--- src/rtl/axi_slice_dc_channel_writer.sv ---
// Write end of one dual-clock AXI slice channel: register buffer, Johnson-coded
// write token, and synchronized Johnson read pointer for occupancy tracking.
module axi_slice_dc_channel_writer #(
    parameter int DATA_WIDTH   = 64,
    parameter int BUFFER_WIDTH = 8,
    parameter int SYNC_STAGES  = 2
) (
    input  logic                               clk_i,
    input  logic                               rst_i,
    input  logic                               isolate_i,
    input  logic                               valid_i,
    output logic                               ready_o,
    input  logic [DATA_WIDTH-1:0]              data_i,
    output logic [BUFFER_WIDTH*DATA_WIDTH-1:0] data_async_o,
    output logic [BUFFER_WIDTH-1:0]            writetoken_o,
    input  logic [BUFFER_WIDTH-1:0]            readpointer_i,
    output logic [$clog2(BUFFER_WIDTH+1)-1:0]  fill_o,
    output logic                               empty_o,
    output logic                               full_o
);
    localparam int N  = BUFFER_WIDTH;
    localparam int KW = $clog2(2*N);
    localparam int SW = $clog2(N);
    localparam int FW = $clog2(N+1);
    localparam logic [KW:0]   TWO_N = (KW+1)'(2*N);
    localparam logic [KW-1:0] N_K   = KW'(N);

    // Position 0..2N-1 of a Johnson code: count of ones, mirrored once the
    // ones have started shifting out (LSB cleared).
    function automatic logic [KW-1:0] code_to_k(input logic [N-1:0] code);
        logic [KW:0] pc;
        pc = '0;
        for (int i = 0; i < N; i++) pc = pc + {{KW{1'b0}}, code[i]};
        if (code[0])
            return KW'(pc);
        else if (pc == '0)
            return '0;
        else
            return KW'(TWO_N - pc);
    endfunction

    function automatic logic [SW-1:0] k_to_slot(input logic [KW-1:0] k);
        return (k >= N_K) ? SW'(k - N_K) : SW'(k);
    endfunction

    function automatic logic [FW-1:0] fill_of(input logic [KW-1:0] kw,
                                              input logic [KW-1:0] kr);
        logic [KW:0] d;
        if (kw >= kr)
            d = {1'b0, kw} - {1'b0, kr};
        else
            d = {1'b0, kw} + TWO_N - {1'b0, kr};
        return FW'(d);
    endfunction

    logic [N-1:0]            r_wr_tok;
    logic [N-1:0]            r_sync [SYNC_STAGES];
    logic [N*DATA_WIDTH-1:0] r_data;

    logic [N-1:0]  w_rd_sync;
    logic [KW-1:0] w_k_wr;
    logic [KW-1:0] w_k_rd;
    logic [SW-1:0] w_slot;
    logic          w_push;

    assign w_rd_sync = r_sync[SYNC_STAGES-1];
    assign w_k_wr    = code_to_k(r_wr_tok);
    assign w_k_rd    = code_to_k(w_rd_sync);
    assign w_slot    = k_to_slot(w_k_wr);

    // Status depends only on registered state, never on valid_i/data_i.
    assign full_o   = (r_wr_tok == ~w_rd_sync);
    assign empty_o  = (r_wr_tok == w_rd_sync);
    assign fill_o   = fill_of(w_k_wr, w_k_rd);
    assign ready_o  = ~full_o & ~isolate_i;
    assign w_push   = valid_i & ready_o;

    assign writetoken_o = r_wr_tok;
    assign data_async_o = r_data;

    always_ff @(posedge clk_i) begin
        if (rst_i) begin
            for (int i = 0; i < SYNC_STAGES; i++) r_sync[i] <= '0;
        end else begin
            r_sync[0] <= readpointer_i;
            for (int i = 1; i < SYNC_STAGES; i++) r_sync[i] <= r_sync[i-1];
        end
    end

    always_ff @(posedge clk_i) begin
        if (rst_i) begin
            r_wr_tok <= '0;
            r_data   <= '0;
        end else if (w_push) begin
            for (int s = 0; s < N; s++) begin
                if (w_slot == SW'(s))
                    r_data[s*DATA_WIDTH +: DATA_WIDTH] <= data_i;
            end
            r_wr_tok <= {r_wr_tok[N-2:0], ~r_wr_tok[N-1]};
        end
    end

endmodule

--- config.mk ---
export PLATFORM = asap7
export DESIGN_NAME = axi_slice_dc_channel_writer
export DESIGN_NICKNAME = d
export VERILOG_FILES = /design/src/rtl/axi_slice_dc_channel_writer.sv
export SDC_FILE = /design/constraint.sdc
export NUM_CORES = 1
export LEC_CHECK = 0
export BUFFER_PORTS_ARGS = -buffer_cell BUFx2_ASAP7_75t_R
export CAP_MARGIN = 25
export CORE_ASPECT_RATIO = 1.1
export CORE_UTILIZATION = 57
export CORNER = BC
export CTS_BUF_LIST = BUFx4_ASAP7_75t_R BUFx8_ASAP7_75t_R
export CTS_CLUSTER_DIAMETER = 40
export DETAILED_ROUTE_END_ITERATION = 12
export PLACE_DENSITY = 0.81
export SYNTH_ARGS = -nofsm -noshare
export SYNTH_HDL_FRONTEND = slang
export SYNTH_SLANG_ARGS = --single-unit
export TNS_END_PERCENT = 5
--- constraint.sdc ---
# times in ps, capacitances in fF
create_clock -name clk_i -period 730 [get_ports clk_i]
set_clock_uncertainty 15 [all_clocks]
set_input_delay 73 -clock clk_i [delete_from_list [all_inputs] [get_ports clk_i]]
set_output_delay 73 -clock clk_i [all_outputs]
set_load 5 [all_outputs]
After elaboration in Yosys (flattened, before gate mapping) --
Memories as Yosys holds them, arrays and structs flattened. Index checks and enable logic that the tools add are counted.
Storage, ports and cells: register bits after elaboration 520, RAM bits 16, bits of input ports 76, output and inout bits 527, memories kept 1
Memories:
- r_sync | depth 2, bits a word 8, rd ports 2, clocked after Yosys merged registers in 0, wr ports 2, line 57 | logic [N-1:0] r_sync [SYNC_STAGES];
Operators by class: $add $sub $neg 20, $lt $le $gt $ge 2, equality and inequality tests 9, muxes and demuxes 11, bitwise operators 8, reductions and logical operators 11
Operators with widths (number):
- 5-bit by 1-bit adder with 5-bit output | 6
- 4-bit 2-to-1 mux | 5
- 8-bit equality test | 2
- 8-bit 2-to-1 mux | 2
- 2-bit AND reduction | 8
- 3-bit equality test, second input constant | 4
- 4-bit by 1-bit adder with 5-bit output | 2
- 5-bit logical NOT | 2
- 3-bit by 1-bit adder with 4-bit output | 2
- 8-bit inverter | 1
- 1-bit by 4-bit subtractor with 4-bit output, first input constant | 2
- 4-bit subtractor | 2
- 2-bit by 1-bit adder with 3-bit output | 2
- 3-bit by 2-bit equality test with 1-bit output, second input constant | 2
- 1-bit by 1-bit adder with 2-bit output | 2
- 4-bit by 1-bit adder with 4-bit output, second input constant | 1
- 4-bit greater-or-equal comparator | 1
- 4-bit greater-or-equal comparator, second input constant | 1
- 3-bit by 1-bit equality test with 1-bit output, second input constant | 1
- 3-bit logical NOT | 1
- 1-bit 2-to-1 mux | 3
- 3-bit 2-to-1 mux | 1
- 1-bit inverter | 3
- 3-bit by 1-bit subtractor with 3-bit output, second input constant | 1
- 2 further kinds | 4

Logic depth before layout (Yosys ltp) --
Gate-level depths: netlist of run 1.
depth after elaboration 14, depth in mapped cells 16, mapped depth without buffers 15

Worst setup path after synthesis of run 1 --
Ideal clock, no wire load.
kind flip-flop to output port, start register r_wr_tok[1] (netlist: writetoken_o[1]), end output port fill_o[2], arrival time 502.0 ps, required time 642.0 ps, setup slack 140.0 ps, stages on the path, launching flop included 15, cells stage by stage DFFHQNx1 > FAx1 > INVx1 > FAx1 > INVx1 > FAx1 > NAND2x1 > FAx1 > BUFx2 > OA21x2 > XNOR2x2 > INVx3 > BUFx3 > BUFx2 > FAx1
On the way: word-level cells in the longest chain between the ends 13
Ends and longest elaborated chain:
- start: declaration | line 56 | logic [N-1:0] r_wr_tok;
- start signal: assignment | line 99 | r_wr_tok <= {r_wr_tok[N-2:0], ~r_wr_tok[N-1]};
- 1-bit by 1-bit adder with 2-bit output (*) | line 33 | for (int i = 0; i < N; i++) pc = pc + {{KW{1'b0}}, code[i]};
- 2-bit by 1-bit adder with 3-bit output (*) | line 33
- 3-bit by 1-bit adder with 4-bit output (*) | line 33
- 4-bit by 1-bit adder with 5-bit output (*) | line 33
- 5-bit by 1-bit adder with 5-bit output (*) (3 in a row) | line 33
- 1-bit by 4-bit subtractor with 4-bit output or 5-bit logical NOT (tied branches) | line 39, 36
- 4-bit 2-to-1 mux | line 36 | else if (pc == '0)
- 4-bit 2-to-1 mux (*) | line 34 | if (code[0])
- 4-bit by 1-bit adder with 4-bit output | line 52 | d = {1'b0, kw} + TWO_N - {1'b0, kr};
- 4-bit subtractor | line 52
- 4-bit 2-to-1 mux (*) | line 49 | if (kw >= kr)
- end: declaration | line 17 | output logic [$clog2(BUFFER_WIDTH+1)-1:0] fill_o,
Every way passes the cells marked *; elsewhere a longest branch is shown, timed or not.

Final worst setup path of run 1 --
start register r_wr_tok[0] (netlist: writetoken_o[0]), end register r_data[382] (netlist: data_async_o[382])
On the way: word-level cells in the longest chain between the ends 14
Ends and longest elaborated chain:
- 1-bit by 1-bit adder with 2-bit output | line 33
- 2-bit by 1-bit adder with 3-bit output | line 33
- 3-bit by 1-bit adder with 4-bit output | line 33
- 4-bit by 1-bit adder with 5-bit output | line 33
- 5-bit by 1-bit adder with 5-bit output (3 in a row) | line 33
- 1-bit by 4-bit subtractor with 4-bit output or 5-bit logical NOT (tied branches) | line 39, 36
- 4-bit 2-to-1 mux | line 36
- 4-bit 2-to-1 mux | line 34
- 4-bit greater-or-equal comparator or 3-bit by 1-bit subtractor with 3-bit output (tied branches) | line 43 | return (k >= N_K) ? SW'(k - N_K) : SW'(k);
- 3-bit 2-to-1 mux | line 43
- 3-bit equality test | line 96 | if (w_slot == SW'(s))
- 2-bit AND reduction (no line) (*)
- end signal: indexed assignment | line 97 | r_data[s*DATA_WIDTH +: DATA_WIDTH] <= data_i;
- end: declaration | line 58 | logic [N*DATA_WIDTH-1:0] r_data;
Marks and branches as above. A chain may end at the register's enable or synchronous reset.

==> reports/results.ini, run 1 <==
[drt]
first_pass_iters = 4
wl_m2_mm = 2.92
drt_iter0_drc = 926
drc = 0
wl_m3_mm = 4.88
wirelength_mm = 9.58
vias = 26800
antenna_left = 0
wl_m4_mm = 1.24
vias_per_cell = 8.36
wl_per_cell_microns = 2.99

[clock_tree]
cts_max_path_buffers = 3
cts_setup_buffers = 0
insertion_delay_ps = 70
cts_hold_repair.buffers = 8
cts_tree = built
htree_levels = 2
cts_resized = 0
numClockSinks = 536
clockRootBuffer = BUFx8
clk_pin_slew_ps = 12
cts_buffers = 57

[floorplanning]
io_pins = 603
dieHeight_microns = 27.7
die_width_microns = 25.4
start_util = 0.579
dieArea_sq_um = 703
core-area_sq_um = 592
row_count = 94

[critical_path]
crit_path_max_fanout = 95
cp-end-kind = register
cp-start-kind = register
worstPathRequired_ps = 773
critPathKind = reg2reg
worst-r2r-cell-count = 14
crit_arrival_ps = 772

[timing]
setup_violations = 0
slew_headroom = -0.383
min_period_ps = 729
hold_viol = 0
fin_crit_sh = 0.999
max_freq_mhz = 1370
setup_tns_ps = 0
rsz0062_at_grt = false
worst_pin_slew_ps = 442
fin_hold_ws_ps = 11.7
slew_viol_final = 116

[global_route]
grt_pass1_vias = 24200
grt-ovfl-total = 0
track_usage = 0.157
grt_max_degree = 191
grt_pass1_wl_mm = 14.0

[cells_and_area]
syn2layout_area_growth_pct = 14.4
antenna_cells = 0
fin_nets = 3054
final_cells = 3202
layout-drive-gt1-share = 0.350
fin_area_sq_um = 392
final_core_util = 0.662

[placed_design]
finalWeightedCongestion = 0.611
numPortBuffers = 602
dpl.hpwl_mm = 6.63
dpl.cell_count = 3088
place_area_sq_um = 375

[synth]
synth_common_cells = 600 x INVx1, 536 x DFFHQNx1, 265 x OA211x2
async_flop_share = 0
yosysUniqueCellTypes = 32
synth_area_leaders = DFFHQNx1 46%, AOI211x1 13%, OA211x2 9.0%
postSynthCellCount = 2541
yosys_warnings = 1
yosysTopAreaCellShare = 0.456
syn_nets = 2627
netlist_area_sq_um = 343
ys.flop_type = DFFHQNx1
synth.most_common_cell = INVx1
seq_area_frac_synth = 0.456
ys_ff_latch = 536
postSynthAreaPerCell_sq_um = 0.135
synth_top_area_cell = DFFHQNx1

[power]
intPower_uw = 2140
power_density_nw_per_um2 = 8380
p_switching_uw = 1150
power.clock.fraction = 0.290
power_frac_seq = 0.405
combinationalPowerShare = 0.305
ir_drop_v = 0.00362
netSwitchingFraction = 0.349
p_leak_uw = 0.235

[status]
violations = max-slew violations
status = finished, violations left

[hold_path]
min_path_type = in2reg
min_path_cells = 3

[job]
drv_cap = 0

-- layout by cell type (no fill, tap or decap), types with 4 or more instances in the layout --
cell type / n
AND2x2: 13
AND4x1: 262
AO21x1: 131
AOI211x1: 257
BUFx2: 609
BUFx3: 11
BUFx4: 20
BUFx6f: 17
BUFx8: 80
DFFHQNx1: 536
FAx1: 10
INVx1: 599
NAND2x1: 12
NAND3x2: 4
NOR2x1: 10
OA211x2: 265
OR4x1: 131
XNOR2x2: 8
XOR2x2: 10
-- final cells by class --
type                    count  area [sq um]
clock buffers             100          16.0
flip-flops and latches    536           156
fillers                  2814           200
repair buffers            639          48.4
inverters                 601          26.4
clock inverters             5         0.321
well taps                 188          5.48
multi-input cells        1133           139
-- kinds of logic (layout without fill, tap and decap cells) --
| group | Yosys count | count (layout) | share of synthesized area |
|---|---|---|---|
| AOI/OAI and AO/OA | 661 | 661 | 0.258 |
| buffers and inverters | 872 | 1345 | 0.140 |
| DFF | 536 | 536 | 0.456 |
| adders and majority gates | 11 | 11 | 0.00634 |
| xor gates and xnor gates | 19 | 19 | 0.00894 |
| and+or+nand+nor | 442 | 442 | 0.131 |
-- power groups by stage --
| stage | clock network, uW | logic (uW) | registers, uW |
|---|---|---|---|
| final | 952 | 1000 | 1330 |
| after global routing | 981 | 1030 | 1330 |
| after CTS | 950 | 988 | 1330 |
| after detailed placement | 0 | 983 | 1370 |
| after global placement | 0 | 974 | 1360 |
| after floorplan | 0 | 822 | 1360 |
-- metrics by stage --
step | worst slack (ps) | total power, uW
after detailed placement | 97.8 | 2350
after global routing | 2.68 | 3340
after floorplan | 140 | 2180
after global placement | 106 | 2340
after CTS | 38.0 | 3270
final | 0.679 | 3280
-- worst paths after layout --
check / end / slack (ps) / start
max: data_async_o[382] / 0.7 / writetoken_o[0]
min: r_sync[0][3] / 12 / readpointer_i[3]
max reg2reg: data_async_o[382] / 0.7 / writetoken_o[0]
min reg2reg: r_sync[0][13] / 17 / r_sync[0][5]
-- state kept, by name (all words and copies together) (netlist names) --
name	flops
writetoken_o	8
r_sync	16
data_async_o	512
-- per-layer routing --
metal | GRT usage | part of all wire | up-vias
M1 | - | - | 9607
M4 | 0.0502 | 0.13 | 502
M2 | 0.324 | 0.30 | 14200
M7 | 0 | 0 | -
M5 | 0.0522 | 0.057 | 2
M3 | 0.338 | 0.51 | 2442
M6 | 0 | 0 | 0
-- worst max-delay path, cell delays in order, from the launching register on --
cell and delay (ps):
DFFHQNx1 61, FAx1 42, INVx1 13, FAx1 37
INVx1 15, FAx1 83, NAND2x1 28, FAx1 35
BUFx3 25, OA21x2 21, XNOR2x2 30, BUFx6f 27
NAND3x2 88, BUFx6f 35, AOI211x1 37
No activity file was read; power rests on OpenSTA's default activity.
==> run 2, diff against run 1 <==
--- a/config.mk
+++ b/config.mk
@@ -8,12 +8,12 @@
 export BUFFER_PORTS_ARGS = -buffer_cell BUFx2_ASAP7_75t_R
 export CAP_MARGIN = 25
 export CORE_ASPECT_RATIO = 1.1
-export CORE_UTILIZATION = 57
+export CORE_UTILIZATION = 24
 export CORNER = BC
 export CTS_BUF_LIST = BUFx4_ASAP7_75t_R BUFx8_ASAP7_75t_R
 export CTS_CLUSTER_DIAMETER = 40
 export DETAILED_ROUTE_END_ITERATION = 12
-export PLACE_DENSITY = 0.81
+export PLACE_DENSITY = 0.41
 export SYNTH_ARGS = -nofsm -noshare
 export SYNTH_HDL_FRONTEND = slang
 export SYNTH_SLANG_ARGS = --single-unit
==> run 2 against run 1 <==
Compared with the run above: the flow still finishes with violations (max-slew violations); routed wire length grew 33%; worst setup slack gained 41 ps; core utilization shrank 38 points; sequential power is essentially flat.
==> reports/results.ini, run 2 (synthesis results as in run 1) <==
[status]
status = finished, violations left
violations = max-slew violations

[timing]
fin_crit_sh = 0.943
slew_headroom = -0.549
worst_pin_slew_ps = 496
setup_tns_ps = 0
rsz0062_at_grt = false
hold_viol = 0
setup_violations = 0
max_freq_mhz = 1450
slew_viol_final = 79
min_period_ps = 688

[drt]
antenna_left = 0
wl_m3_mm = 5.85
vias = 26500
drt_iter0_drc = 496
drc = 0
first_pass_iters = 5
vias_per_cell = 7.77
wirelength_mm = 12.7
top_layer = M6
wl_per_cell_microns = 3.73
wl_m4_mm = 1.27
wl_m2_mm = 5.28

[clock_tree]
cts_buffers = 71
clockRootBuffer = BUFx8
numClockSinks = 536
clk_pin_slew_ps = 13
cts_setup_buffers = 0
cts_resized = 0
insertion_delay_ps = 73
cts_max_path_buffers = 3
htree_levels = 3
cts_hold_repair.buffers = 9
cts_tree = built

[floorplanning]
core-area_sq_um = 1420
start_util = 0.242
row_count = 146
io_pins = 603
dieArea_sq_um = 1580
die_width_microns = 38.0
dieHeight_microns = 41.6

[cells_and_area]
layout-drive-gt1-share = 0.358
mostFrequentLayoutCell = BUFx2
fin_nets = 3082
final_cell_mix = 610 x BUFx2, 599 x INVx1, 536 x DFFHQNx1, 265 x OA211x2, 262 x AND4x1
largest_reg_flops = 512
antenna_cells = 0
syn2layout_area_growth_pct = 16.9

[global_route]
track_usage = 0.0928
grt_max_degree = 133
grt_pass1_vias = 23700
grt_pass1_wl_mm = 17.4
grt-ovfl-total = 0

[critical_path]
critPathKind = reg2out
slowest_delay_ps = 79
cp_num_buf_inv = 5
crit_path_cell_trace = FAx1, INVx1, FAx1, INVx1, FAx1, NAND2x1, FAx1, BUFx3, OA21x2, XNOR2x2, INVx4, FAx1, XNOR2x2, XNOR2x2, BUFx2
worstPathRequired_ps = 642
crit_path_max_fanout = 49
cp-start-kind = register
path_delay_family = adder cells
critPathMostFrequentCell = FAx1
crit_arrival_ps = 600
cpMaxStageDelayCell = FAx1
cp-end-kind = output port

[hold_path]
min_path_type = in2reg

[power]
p_leak_uw = 0.238
power_density_nw_per_um2 = 8570
finalPower_uw = 3430
ir_drop_v = 0.00353

[placed_design]
finalWeightedCongestion = 0.564
dpl.hpwl_mm = 8.68
numPortBuffers = 602

[job]
drv_cap = 0

[run 2: changes by cell type in the layout (fill, tap and decap cells not counted), sizes merged]
cell / change
BUF: +25
INV: +7
[run 2: through the flow]
step | util | hold WS [ps] | instance area, sq um | std cells | setup WS (ps)
floorplan | - | 17.8 | 343 | 2541 | 140
global placement | 0.269 | 18.2 | 381 | 3279 | 101
detailed placement | 0.269 | 18.2 | 381 | 3279 | 101
CTS | 0.282 | 0.000978 | 400 | 3411 | 27.4
global route | 0.282 | 2.75 | 400 | 3412 | 11.1
finish | 0.282 | 11.4 | 400 | 3412 | 41.6
[run 2: area by class of cell]
class / count / area, sq um
clock inverter: 12 / 0.860
multi-input combinational: 1133 / 139
inverter: 601 / 26.4
timing repair buffer: 653 / 49.5
clock buffer: 111 / 17.7
fill: 6748 / 1020
tap: 366 / 10.7
sequential: 536 / 156
[run 2: path summary, 6_finish.rpt]
kind                                  startpoint           endpoint  slack (ps)  cells after the start
worst max register to register   writetoken_o[0]  data_async_o[343]          67                     13
worst min-delay path            readpointer_i[3]       r_sync[0][3]          11                      3
worst max-delay path             writetoken_o[0]          fill_o[3]          42                     15
worst min register to register      r_sync[0][0]       r_sync[0][8]          17                      1
[run 2: worst reg2reg max path, stage delays in order (launching register included)]
cell and delay [ps]:
DFFHQNx1 62, FAx1 41, INVx1 13, FAx1 38
INVx1 14, FAx1 79, NAND2x1 27, FAx1 34
BUFx3 26, OA21x2 21, XNOR2x2 27, BUFx6f 25
AND4x1 220, AOI211x1 11
[run 2: where the power goes]
group	total [uW]	internal, uW	leakage (uW)	switching (uW)
clock	1060	619	0.0156	443
sequential	1330	1280	0.0881	49.4
combinational	1040	305	0.134	737
total	3430	2200	0.238	1230
[run 2: metal layers]
layer,up-vias,GRT usage
M2,15000,0.218
M7,-,0
M4,343,0.0418
M6,0,0
M5,2,0.0187
M3,1511,0.177
M1,9668,-
==> run 3, diff against run 2 <==
--- a/config.mk
+++ b/config.mk
@@ -8,12 +8,14 @@
 export BUFFER_PORTS_ARGS = -buffer_cell BUFx2_ASAP7_75t_R
 export CAP_MARGIN = 25
 export CORE_ASPECT_RATIO = 1.1
+export CORE_MARGIN = 1
 export CORE_UTILIZATION = 24
 export CORNER = BC
 export CTS_BUF_LIST = BUFx4_ASAP7_75t_R BUFx8_ASAP7_75t_R
 export CTS_CLUSTER_DIAMETER = 40
 export DETAILED_ROUTE_END_ITERATION = 12
 export PLACE_DENSITY = 0.41
+export SETUP_SLACK_MARGIN = 5.0
 export SYNTH_ARGS = -nofsm -noshare
 export SYNTH_HDL_FRONTEND = slang
 export SYNTH_SLANG_ARGS = --single-unit
==> constraint.sdc (replaced) <==
# times in ps, capacitances in fF
create_clock -name clk_i -period 869 [get_ports clk_i]
set_clock_uncertainty 15 [all_clocks]
set_input_delay 86.9 -clock clk_i [delete_from_list [all_inputs] [get_ports clk_i]]
set_output_delay 86.9 -clock clk_i [all_outputs]
set_load 5 [all_outputs]
==> run 3 against run 2 <==
Compared with the run above: the flow now finishes without violations; register-to-register slack gained 83 ps; cell count shrank 0.47%; count of clock-buffer cells in the layout shrank 4; sequential share of layout area grew 0.17 points; worst hold slack lost 0.78 ps; total power shrank 16%; first-iteration DRC count grew 10%; design area shrank 0.43%; non-clock buffer count shrank 18; clock power shrank 16%; largest power group unchanged; highest routed layer is now M5.
==> reports/results.ini, run 3 (synthesis results as in run 1) <==
[status]
status = completed

[timing]
max_freq_mhz = 1310
slew_viol_final = 0
hold_viol = 0
min_period_ps = 766
slew_headroom = 0.0252
rsz0062_at_grt = false
setup_violations = 0
fin_crit_sh = 0.882
fin_hold_ws_ps = 10.6
setup_tns_ps = 0
worst_pin_slew_ps = 312

[drt]
drt_iter0_drc = 547
drc = 0
wl_per_cell_microns = 3.73
vias_per_cell = 7.78
wirelength_mm = 12.7
antenna_left = 0
first_pass_iters = 4
vias = 26400

[clock_tree]
cts_setup_buffers = 0
htree_levels = 3
clk_pin_slew_ps = 11
cts_resized = 0
cts_max_path_buffers = 3
cts_buffers = 71
insertion_delay_ps = 73
numClockSinks = 536
cts_tree = built
clockRootBuffer = BUFx8
cts_hold_repair.buffers = 0

[job]
drv_cap = 0

[power]
power_density_nw_per_um2 = 7220
combinationalPowerShare = 0.301
finalPower_uw = 2880
ir_drop_v = 0.00244
intPower_uw = 1840
p_switching_uw = 1030
p_leak_uw = 0.236
power.clock.fraction = 0.310
netSwitchingFraction = 0.359
power_frac_seq = 0.389

[cells_and_area]
fin_nets = 3064
layout-drive-gt1-share = 0.354
final_cell_mix = 601 x BUFx2, 599 x INVx1, 536 x DFFHQNx1, 265 x OA211x2, 262 x AND4x1
syn2layout_area_growth_pct = 16.4
mostFrequentLayoutCell = BUFx2
antenna_cells = 0
largest_reg_flops = 512
fillCellCount = 6573
final_cells = 3396

[critical_path]
cp-start-kind = register
path_delay_family = adder cells
critPathKind = reg2out
critPathMostFrequentCell = FAx1
cp-end-kind = output port
slowest_delay_ps = 80
cpMaxStageDelayCell = FAx1
crit_arrival_ps = 664
crit_path_cell_trace = FAx1, INVx1, FAx1, INVx1, FAx1, NAND2x1, FAx1, BUFx3, OA21x2, XNOR2x2, INVx4, FAx1, XNOR2x2, XNOR2x2, BUFx2
cp_num_buf_inv = 5
worstPathRequired_ps = 767
crit_path_max_fanout = 50

[floorplanning]
row_count = 146
start_util = 0.242
die_width_microns = 38.0
io_pins = 603
core-area_sq_um = 1420
dieHeight_microns = 41.6
dieArea_sq_um = 1580

[placed_design]
numPortBuffers = 602
dpl.hpwl_mm = 8.70
dpl.cell_count = 3271
finalWeightedCongestion = 0.565

[global_route]
track_usage = 0.0926
grt-ovfl-total = 0
grt_pass1_wl_mm = 17.4
grt_pass1_vias = 23500
grt_max_degree = 188

[hold_path]
min_path_type = in2reg

run 3: final timing paths:
path	start	to	slack [ps]	depth (start not counted)
max	writetoken_o[0]	fill_o[3]	103	15
min	readpointer_i[7]	r_sync[0][7]	11	2
max reg2reg	writetoken_o[0]	data_async_o[132]	150	14
min reg2reg	r_sync[0][6]	r_sync[0][14]	17	1
run 3: cell type report:
type	count	area, sq um	share of cell area
multi-input combinational	1133	139	0.349
sequential	536	156	0.392
inverter	601	26.4	0.0661
clock inverter	18	1.28	0.00322
clock buffer	107	17.3	0.0435
tap	366	10.7	0.0268
timing repair buffer	635	47.7	0.120
run 3: routing by layer:
metal,part of all wire,track usage,wire length (microns)
M4,0.10,0.0430,1320
M3,0.45,0.173,5690
M5,0.029,0.0211,364
M2,0.42,0.217,5290
M7,0,0,0
M6,0,0,0
run 3: power groups by stage:
stage	combinational, uW	sequential, uW	clock [uW]
after global placement	869	1150	0
after detailed placement	869	1150	0
after global routing	904	1120	937
final	866	1120	893
after floorplan	691	1140	0
after CTS	870	1120	904
run 3: stage by stage:
step	cell area, sq um	util	setup WS [ps]
floorplan	343	-	265
finish	399	0.281	103
global route	399	0.281	64.5
CTS	399	0.281	82.0
global placement	380	0.268	170
detailed placement	380	0.268	166
